File: config.mk
export PLATFORM = ihp-sg13g2
export DESIGN_NAME = multi_issue_scoreboard
export DESIGN_NICKNAME = d
export VERILOG_FILES = /design/src/rtl/multi_issue_scoreboard.sv
export SDC_FILE = /design/constraint.sdc
export NUM_CORES = 1
export LEC_CHECK = 0
export BUFFER_PORTS_ARGS = -buffer_cell sg13g2_buf_4
export CAP_MARGIN = 25
export CORE_MARGIN = 22
export CORE_UTILIZATION = 35
export DETAILED_ROUTE_END_ITERATION = 16
export MAX_ROUTING_LAYER = Metal4
export PLACE_DENSITY_LB_ADDON = 0.08
export SLEW_MARGIN = 30
export SYNTH_ARGS = -nofsm -noshare
export SYNTH_HDL_FRONTEND = slang
export SYNTH_SLANG_ARGS = --single-unit
File: constraint.sdc
create_clock -name clk -period 3.5 [get_ports clk]
set_input_delay 0.7 -clock clk [delete_from_list [all_inputs] [get_ports clk]]
set_output_delay 0.7 -clock clk [all_outputs]
set_load 0.005 [all_outputs]
File: src/rtl/multi_issue_scoreboard.sv
// N-lane issue scoreboard: per-register pending-write countdowns select the issuable prefix
// of the decode bundle and steer the bypass muxes; issue/stall/fwd are combinational.
module multi_issue_scoreboard #(
  parameter int LANES  = 2,
  parameter int NREG   = 32,
  parameter int LAT_W  = 3,
  parameter int LIDX_W = (LANES > 1) ? $clog2(LANES) : 1,
  parameter int SCNT_W = 16
) (
  input  logic                    clk,
  input  logic                    rst_n,
  input  logic [LANES-1:0]        lane_valid_d,
  input  logic [LANES*5-1:0]      rs1_d,
  input  logic [LANES*5-1:0]      rs2_d,
  input  logic [LANES*5-1:0]      rd_d,
  input  logic [LANES-1:0]        regwrite_d,
  input  logic [LANES*LAT_W-1:0]  lat_d,
  input  logic [LANES-1:0]        use_rs1_d,
  input  logic [LANES-1:0]        use_rs2_d,
  input  logic                    flush,
  output logic [LANES-1:0]        issue,
  output logic                    stall_f,
  output logic                    stall_d,
  output logic [LANES-1:0]        fwd_vld1,
  output logic [LANES-1:0]        fwd_vld2,
  output logic [LANES*LIDX_W-1:0] fwd_lane1,
  output logic [LANES*LIDX_W-1:0] fwd_lane2,
  output logic [SCNT_W-1:0]       stall_cycles
);

  localparam logic [LAT_W-1:0] LAT_ONE = {{(LAT_W-1){1'b0}}, 1'b1};

  logic [LAT_W-1:0]  cnt_q   [NREG];
  logic [LAT_W-1:0]  cnt_d   [NREG];
  logic [LIDX_W-1:0] plane_q [NREG];
  logic [LIDX_W-1:0] plane_d [NREG];
  logic [SCNT_W-1:0] stall_cycles_q, stall_cycles_d;

  logic [4:0]       rs1     [LANES];
  logic [4:0]       rs2     [LANES];
  logic [4:0]       rd      [LANES];
  logic [LAT_W-1:0] lat_eff [LANES];
  logic [LANES-1:0] writes;
  logic [LANES-1:0] blocked;
  logic             chain;

  for (genvar g = 0; g < LANES; g++) begin : g_unpack
    assign rs1[g]     = rs1_d[g*5 +: 5];
    assign rs2[g]     = rs2_d[g*5 +: 5];
    assign rd[g]      = rd_d[g*5 +: 5];
    assign lat_eff[g] = (lat_d[g*LAT_W +: LAT_W] == '0) ? LAT_ONE : lat_d[g*LAT_W +: LAT_W];
    assign writes[g]  = regwrite_d[g] && (rd[g] != 5'd0);
  end

  // Hazard detection: no in-bundle bypass, so any older same-bundle writer of a source blocks.
  always_comb begin
    blocked = '0;
    for (int i = 0; i < LANES; i++) begin
      if (use_rs1_d[i] && rs1[i] != 5'd0 && cnt_q[rs1[i]] > LAT_ONE) blocked[i] = 1'b1;
      if (use_rs2_d[i] && rs2[i] != 5'd0 && cnt_q[rs2[i]] > LAT_ONE) blocked[i] = 1'b1;
      if (writes[i] && cnt_q[rd[i]] > lat_eff[i]) blocked[i] = 1'b1;
      for (int k = 0; k < i; k++) begin
        if (lane_valid_d[k] && writes[k]) begin
          if (use_rs1_d[i] && rs1[i] == rd[k]) blocked[i] = 1'b1;
          if (use_rs2_d[i] && rs2[i] == rd[k]) blocked[i] = 1'b1;
          if (writes[i] && rd[i] == rd[k] && lat_eff[k] > lat_eff[i]) blocked[i] = 1'b1;
        end
      end
    end
  end

  always_comb begin
    issue = '0;
    chain = !flush;
    for (int i = 0; i < LANES; i++) begin
      issue[i] = chain && lane_valid_d[i] && !blocked[i];
      chain    = issue[i];
    end
  end

  assign stall_d      = (|(lane_valid_d & ~issue)) && !flush;
  assign stall_f      = stall_d;
  assign stall_cycles = stall_cycles_q;

  // Bypass steering only; deliberately not an input to issue.
  always_comb begin
    fwd_vld1  = '0;
    fwd_vld2  = '0;
    fwd_lane1 = '0;
    fwd_lane2 = '0;
    for (int i = 0; i < LANES; i++) begin
      if (use_rs1_d[i] && rs1[i] != 5'd0 && cnt_q[rs1[i]] == LAT_ONE) begin
        fwd_vld1[i]                   = 1'b1;
        fwd_lane1[i*LIDX_W +: LIDX_W] = plane_q[rs1[i]];
      end
      if (use_rs2_d[i] && rs2[i] != 5'd0 && cnt_q[rs2[i]] == LAT_ONE) begin
        fwd_vld2[i]                   = 1'b1;
        fwd_lane2[i*LIDX_W +: LIDX_W] = plane_q[rs2[i]];
      end
    end
  end

  always_comb begin
    for (int r = 0; r < NREG; r++) begin
      cnt_d[r]   = (cnt_q[r] != '0) ? cnt_q[r] - LAT_ONE : cnt_q[r];
      plane_d[r] = plane_q[r];
    end
    // Ascending lane order lets the youngest writer of a shared rd win.
    for (int i = 0; i < LANES; i++) begin
      if (issue[i] && writes[i]) begin
        cnt_d[rd[i]]   = lat_eff[i];
        plane_d[rd[i]] = LIDX_W'(i);
      end
    end
    stall_cycles_d = stall_cycles_q;
    if (stall_d && stall_cycles_q != {SCNT_W{1'b1}}) stall_cycles_d = stall_cycles_q + 1'b1;
  end

  always_ff @(posedge clk or negedge rst_n) begin
    if (!rst_n) begin
      for (int r = 0; r < NREG; r++) begin
        cnt_q[r]   <= '0;
        plane_q[r] <= '0;
      end
      stall_cycles_q <= '0;
    end else begin
      for (int r = 0; r < NREG; r++) begin
        cnt_q[r]   <= cnt_d[r];
        plane_q[r] <= plane_d[r];
      end
      stall_cycles_q <= stall_cycles_d;
    end
  end

endmodule

==> metrics.md, run 1 <==
| Metric | Value |
|---|---|
| Hold WS | 0.288 ns |
| Main combinational cell family by area after synthesis | multiplexers |
| Max clock buf depth | 3 |
| Worst Setup End Kind | primary output |
| N_taps | 0 |
| Flop pwr share | 0.463 |
| Die Wd | 319 um |
| Tot GR Track Use | 0.148 |
| Mux share of post-synthesis cell area | 0.306 |
| XOR/XNOR share of the synthesized area | 0.0143 |
| Max Clock Freq | 298 MHz |
| Setup TNS | 0 ns |
| Switching Fraction | 0.215 |
| Final Util | 0.378 |
| Worst-Margin Slew | 0.568 ns |
| Drt pass-1 iters | 5 |
| Req. time, crit path | 2.80 ns |
| H-tree depth | 5 |
| Syn avg cell area | 15.7 um^2 |
| DRC errors left | 0 |
| Synth Cell Area | 26400 um^2 |
| Share of cells above drive strength 1 | 0.127 |
| Max Cap Violations | 0 |
| Final period util | 0.958 |
| Post-synth top area cell | dfrbpq_1 |
| Outcome | complete, but fails checks |
| Initial antenna violation count | 0 |
| Synth cell types | 36 |
| Mapped Nets | 1733 |
| Final Skew | 0.0138 ns |
| Post-synthesis compound-gate area fraction | 0.0943 |
| Combinational power share | 0.139 |
| Commonest non-fill, non-tap cells in the layout | mux2_1, buf_1, dfrbpq_1, nor2_1, buf_4 |
| CTS tree | done |
| Sequential-to-total area share from yosys stat | 0.265 |
| Worst r2r src | cnt_q[82] |
| Top cell type's share of synthesized area | 0.265 |
| Ant diodes | 0 |
| Failing checks | fanout limit |
| Simple-gate portion of the synthesized area | 0.199 |
| Int Pwr | 0.00401 W |
| Detail Route Antenna Nets | 0 |
| Slew headroom | 0.773 |
| Fin worst setup slack | 0.149 ns |
| Pwr Density | 181 nW/um^2 |
| Global placer's final weighted congestion | 0.653 |
| Grt ovf | 0 |
| Initial drt markers | 881 |
| Buffers on Ports | 74 |
| Area Growth Syn to Fin | 6.83% |
| Crit path to | issue[0] |
| Num CTS Buffers | 49 |
| Kind of critical path | input port to primary output |
| Setup-failing EPs final | 0 |
| Commonest register cell after synthesis | dfrbpq_1 |
| Worst Reg-to-Reg Cells | 12 |
| Max-slew violations | 0 |
| Pre-CTS WS | 0.0838 ns |
| Synthesized instance count | 1686 |
| # rows | 72 |
| Commonest non-fill, non-tap cell in the layout | mux2_1 |
| Switching power total | 0.00110 W |
| Vias per Instance | 7.34 |
| Die Area | 102000 um^2 |
| Syn. warnings | 1 |
| Skew-Pair Late Insertion Delay | 0.40 ns |
| Critical Path Source | rd_d[4] |
| Minimum clock period after layout | 3.35 ns |
| Die height | 319 um |
| Total wire length | 84.5 mm |
| Vias after detailed routing | 13000 |
| Area contributors post-synth | dfrbpq_1, mux2_1, mux4_1, buf_1, nor2_1 |
| Clock slew seen by the registers of the worst setup and hold paths | 0.02 ns |
| Final nets | 1811 |
| Io pins | 75 |
| Unrepaired setup endpoints after global routing | no |
| Pin count of the biggest net entering global routing | 17 |
| CP Launch Type | input port |
| Synth Register Bits | 143 |
| Starting Density | 0.354 |
| WP data arrival | 2.65 ns |
| Routed len/inst | 47.5 um |
| Hpwl dp | 69.5 mm |
| Hold Crit Class | flop to flop |
| Leakage power | 3050 nW |
| Clock sinks | 143 |
| R2R Setup Slk | 0.58 ns |
| CP Max Fanout | 8 |
| Crit Reg-Reg Endpoint | cnt_q[11] |
| Share of power burned in the clock network | 0.398 |
| Worst vdd ir | 0.00482 V |
| Number of global-route vias before repair | 13400 |
| Core Region | 74700 um^2 |
| Max-fanout violation count | 1 |
| Clk root buf | buf_8 |
| Final Hold Fails | 0 |
| First-pass GRT wire length | 118 mm |
cell usage after synthesis, types with 9 or more instances:
cell type  count
a21o_1        33
a21oi_1       46
a221oi_1      26
a22oi_1       55
and2_1        65
and3_1         9
buf_1        150
buf_2         97
buf_4         28
buf_8         19
dfrbpq_1     143
inv_1         58
mux2_1       293
mux4_1        73
nand2_1       58
nand2b_1      54
nand3_1       60
nand4_1       30
nor2_1       126
nor2b_1       56
nor3_1        22
nor3_2        34
o21ai_1       75
or2_1         10
xnor2_1        9
xor2_1        17
metrics by stage:
stage	area, um^2	std cells	power, W
finish	28200	1777	0.00511
global route	28200	1777	0.00527
CTS	28100	1770	0.00513
detailed placement	26500	1706	0.00309
global placement	26500	1706	0.00309
floorplan	26400	1686	0.00283
power by group through the flow:
stage / logic, W / registers, W / clock network [W]
global route: 0.000762 / 0.00238 / 0.00214
CTS: 0.000703 / 0.00237 / 0.00205
global placement: 0.000702 / 0.00239 / 0
detailed placement: 0.000701 / 0.00239 / 0
floorplan: 0.000482 / 0.00234 / 0
finish: 0.000708 / 0.00237 / 0.00204
routing by layer:
layer	wire, um	vias up	part of all wire	track usage
Metal2	38900	6440	0.46	0.239
Metal5	0	-	0	-
Metal1	-	6218	-	-
Metal4	3190	0	0.038	0.00251
Metal3	42400	391	0.50	0.191
what timing repair did:
item                       CTS  global route
setup endpoints to repair    0             4
hold buffers                 0             0
setup buffers                0             8
gates resized for setup      0            13
worst min-delay path by stage:
stage / slack, ns / startpoint / cells past startpoint / endpoint
3_3_place_gp: 0.29 / stall_cycles[8] / 1 / stall_cycles[8]
4_1_cts: 0.29 / stall_cycles[10] / 1 / stall_cycles[10]
3_5_place_dp: 0.29 / stall_cycles[3] / 1 / stall_cycles[3]
2_1_floorplan: 0.27 / stall_cycles[3] / 1 / stall_cycles[3]
5_1_grt: 0.31 / stall_cycles[10] / 1 / stall_cycles[10]
6_report: 0.29 / stall_cycles[10] / 1 / stall_cycles[10]
layout make-up:
cell class	count	area, um^2
fill	4767	46500
multi-input combinational	1190	16300
sequential	143	7010
timing repair buffer	322	3060
clock buffer	49	1500
inverter	58	316
clock inverter	15	81.6
sequential cells by signal, summed over array words and instances, names as in the netlist:
signal,count
plane_q,31
stall_cycles,16
cnt_q,96
kinds of logic after synthesis:
group                     after synthesis
xor gates and xnor gates               26
DFF                                   143
and+or+nand+nor                       563
muxes                                 366
AOI/OAI and AO/OA                     235
buffers and inverters                 353
worst max-delay path, stage by stage:
cell,delay [ns]
buf_4,0.09
buf_1,0.11
nor3_2,0.23
nand2_1,0.15
nand4_1,0.08
o21ai_1,0.10
buf_1,0.11
a22oi_1,0.09
nand4_1,0.17
a221oi_1,0.22
buf_1,0.12
buf_1,0.08
or2_1,0.13
buf_4,0.14
inv_1,0.04
buf_4,0.07
(Power assumes the default switching activity.)
==> run 2: changes to the inputs <==
--- a/config.mk
+++ b/config.mk
@@ -5,6 +5,7 @@
 export SDC_FILE = /design/constraint.sdc
 export NUM_CORES = 1
 export LEC_CHECK = 0
+export ABC_AREA = 1
 export BUFFER_PORTS_ARGS = -buffer_cell sg13g2_buf_4
 export CAP_MARGIN = 25
 export CORE_MARGIN = 22
==> metrics.md, run 2 <==
| Metric | Value |
|---|---|
| Outcome | complete, but fails checks |
| Failing checks | fanout limit |
| Metal4 Wirelength | 8.28 mm (+160%) |
| Drt pass-1 iters | 5 (unchanged) |
| Final Hold Fails | 0 (unchanged) |
| Initial antenna violation count | 0 (unchanged) |
| Mux share of post-synthesis cell area | 0 (-0.306) |
| Kind of critical path | input port to primary output |
| DRC errors left | 0 (unchanged) |
| Main combinational cell family by area after synthesis | simple AND/OR/NAND/NOR gates |
| Num CTS Buffers | 49 (unchanged) |
| Hold Path Cell Cnt | 1 (unchanged) |
| Crit path depth | 18 (+2) |
| Hold-fix buffers at CTS | 0 (unchanged) |
| Setup TNS | 0 ns (unchanged) |
| Syn. warnings | 1 (unchanged) |
| Setup-failing EPs final | 0 (unchanged) |
| Req. time, crit path | 2.80 ns (about the same) |
| Total wire length | 101 mm (+19%) |
| Worst Reg-to-Reg Cells | 21 (+9) |
| Slew headroom | 0.805 (+0.0313) |
| Synthesized instance count | 2509 (+49%) |
| XOR/XNOR share of the synthesized area | 0.0162 (+0.00196) |
| Vias per Instance | 6.81 (-7.3%) |
| Mapped Nets | 2556 (+47%) |
| Unrepaired setup endpoints after global routing | no |
| Hold Crit Class | flop to flop |
| Sequential-to-total area share from yosys stat | 0.245 (-0.0202) |
| Commonest non-fill, non-tap cells in the layout | nand2_1, nor2_1, buf_1, nand3_1, inv_1 |
| Simple-gate portion of the synthesized area | 0.415 (+0.215) |
| Routed len/inst | 38.5 um (-19%) |
| WL Metal2 | 45.7 mm (+17%) |
| Ant diodes | 0 (unchanged) |
| CP Launch Type | input port |
| Core Region | 81000 um^2 (+8.4%) |
| Top cell type's share of synthesized area | 0.245 (-0.0202) |
| Clk root buf | buf_16 |
| Max clock buf depth | 3 (unchanged) |
| Multi-input logic area | 16500 um^2 (+1.5%) |
| Commonest register cell after synthesis | dfrbpq_1 |
| Buffers on Ports | 74 (unchanged) |
| Max-fanout violation count | 1 (unchanged) |
| Share of cells above drive strength 1 | 0.155 (+0.0282) |
| CP Max Fanout | 8 (unchanged) |
| Pwr Density | 224 nW/um^2 (+24%) |
| Worst Setup End Kind | primary output |
| Number of global-route vias before repair | 17000 (+27%) |
| Die height | 330 um (+3.5%) |
| Clock sinks | 143 (unchanged) |
| Detail Route Antenna Nets | 0 (unchanged) |
| Fill count | 5486 (+15%) |
| Final nets | 2650 (+46%) |
| CTS tree | done |
| Max Clock Freq | 301 MHz (+0.78%) |
| H-tree depth | 5 (unchanged) |
| Top delay family on crit path | simple AND/OR/NAND/NOR gates |
| Most flops, register | cnt_q |
| First-pass GRT wire length | 142 mm (+20%) |
| Most common cell in the netlist | nand2_1 |
| Grt ovf | 0 (unchanged) |
| Crit-path max cell delay | 0.35 ns (+0.12 ns) |
| Max Cap Violations | 0 (unchanged) |
| Crit-path most repeated cell | nor2_1 |
| Area contributors post-synth | dfrbpq_1, nand2_1, nor2_1, nand3_1, buf_8 |
| Post-synthesis compound-gate area fraction | 0.146 (+0.0520) |
| Die Area | 109000 um^2 (+7.1%) |
| Area of placed instances | 27800 um^2 (+4.9%) |
| Clock slew seen by the registers of the worst setup and hold paths | 0.02 ns (about the same) |
| Global placer's final weighted congestion | 0.735 (+13%) |
| Synth cell types | 34 (-5.6%) |
| Vias after detailed routing | 17800 (+36%) |
| Commonest non-fill, non-tap cell in the layout | nand2_1 |
| Final Instance Area | 30200 um^2 (+6.9%) |
| Critical path's slowest cell | buf_1 |
| Skew-Pair Late Insertion Delay | 0.30 ns (-0.10 ns) |
| Syn avg cell area | 11.4 um^2 (-27%) |
| Final Skew | 0.00896 ns (-0.00486 ns) |
| FF+latch area | 7010 um^2 (unchanged) |
| Max FFs per register | 96 (unchanged) |
| Pin count of the biggest net entering global routing | 17 (unchanged) |
| Worst-Margin Slew | 0.490 ns (-0.0785 ns) |
| N_taps | 0 (unchanged) |
| Hpwl dp | 82.7 mm (+19%) |
| # rows | 75 (+4.2%) |
| WP data arrival | 2.63 ns (-0.02 ns) |
| Worst vdd ir | 0.0157 V (+230%) |
| Initial drt markers | 1482 (+68%) |
| Area Growth Syn to Fin | 5.48% |
| Post-synth top area cell | dfrbpq_1 |
| Final Power | 0.00676 W (+32%) |
| Leakage power | 3290 nW (+7.9%) |
| Synth Register Bits | 143 (unchanged) |
| Post-synth top cells | nand2_1, nor2_1, nand3_1, a21oi_1, dfrbpq_1 |
| Buf/Inv on CP | 5 (-3) |
| DR WL Metal3 | 46.9 mm (+11%) |
| Hold WS | 0.304 ns (+0.0166 ns) |
| Minimum clock period after layout | 3.33 ns (-0.0259 ns) |
| Io pins | 75 (unchanged) |
| Synth Cell Area | 28600 um^2 (+8.3%) |
| Starting Density | 0.353 (about the same) |
| CP Cell Sequence | buf_4, inv_4, nand2_2, buf_1, o21ai_1, nor2_1, nor2_1, nor2_1, nand2_1, nor2_2, nor2_1, nor2_1, nand2_1, nand2_1, nand2_1, nor2_2, buf_1, buf_4 |
| Final period util | 0.950 (-0.00740) |
| Tot GR Track Use | 0.167 (+0.0188) |
| Max-slew violations | 0 (unchanged) |
| Die Wd | 330 um (+3.5%) |
-- run 2: cell types whose count changed in the layout (fill, tap and decap cells not counted), sizes merged, moves of 66 or more --
cell,previous run,this run
a21oi,46,149
inv,73,216
mux2,293,0
mux4,73,0
nand2,62,782
nand3,60,177
nor2,133,333
o21ai,75,141
-- run 2: final timing paths --
check / slack (ns) / startpoint / endpoint
max in group asynchronous: 2.06 / rst_n / plane_q[24]
worst max-delay path: 0.17 / rd_d[5] / issue[1]
worst min register to register: 0.30 / stall_cycles[15] / stall_cycles[15]
worst min-delay path: 0.30 / stall_cycles[15] / stall_cycles[15]
worst max register to register: 0.70 / cnt_q[44] / cnt_q[5]
min in group asynchronous: 0.66 / rst_n / cnt_q[7]
-- run 2: report_power, final --
| part | switching [W] | internal (W) |
|---|---|---|
| sequential | 0.000230 | 0.00246 |
| combinational | 0.000817 | 0.000426 |
| clock | 0.000782 | 0.00204 |
-- run 2: layout make-up --
| cell class | count | share of cell area |
|---|---|---|
| clock inverter | 15 | 0.00271 |
| inverter | 201 | 0.0447 |
| timing repair buffer | 322 | 0.0996 |
| clock buffer | 49 | 0.0737 |
| multi-input combinational | 1886 | 0.547 |
| sequential | 143 | 0.232 |
-- run 2: what timing repair did --
action                                  CTS  global route
setup buffers                             0             1
resized for setup                         0             0
endpoints found under the setup margin    0             2
-- run 2: kinds of logic (layout without fill, tap and decap cells) --
group / count (synthesis) / in the layout
AO/OA/AOI/OAI: 419 / 419
flip-flops: 143 / 143
AND/OR/NAND/NOR: 1435 / 1435
buffers and inverters: 480 / 587
XOR/XNOR: 32 / 32
-- run 2: stage by stage --
stage,cells,setup slack [ns],util
floorplan,2509,0.691,-
finish,2616,0.175,0.373
CTS,2615,0.0879,0.372
detailed placement,2551,0.0762,0.344
global placement,2551,0.0465,0.344
global route,2616,0.0557,0.373
-- run 2: routing by layer --
metal   global-route usage  up-vias  share of wire
Metal2               0.285     8520           0.45
Metal3               0.200      970           0.46
Metal5                   -        -              0
Metal1                   -     8319              -
Metal4             0.00648        0          0.082
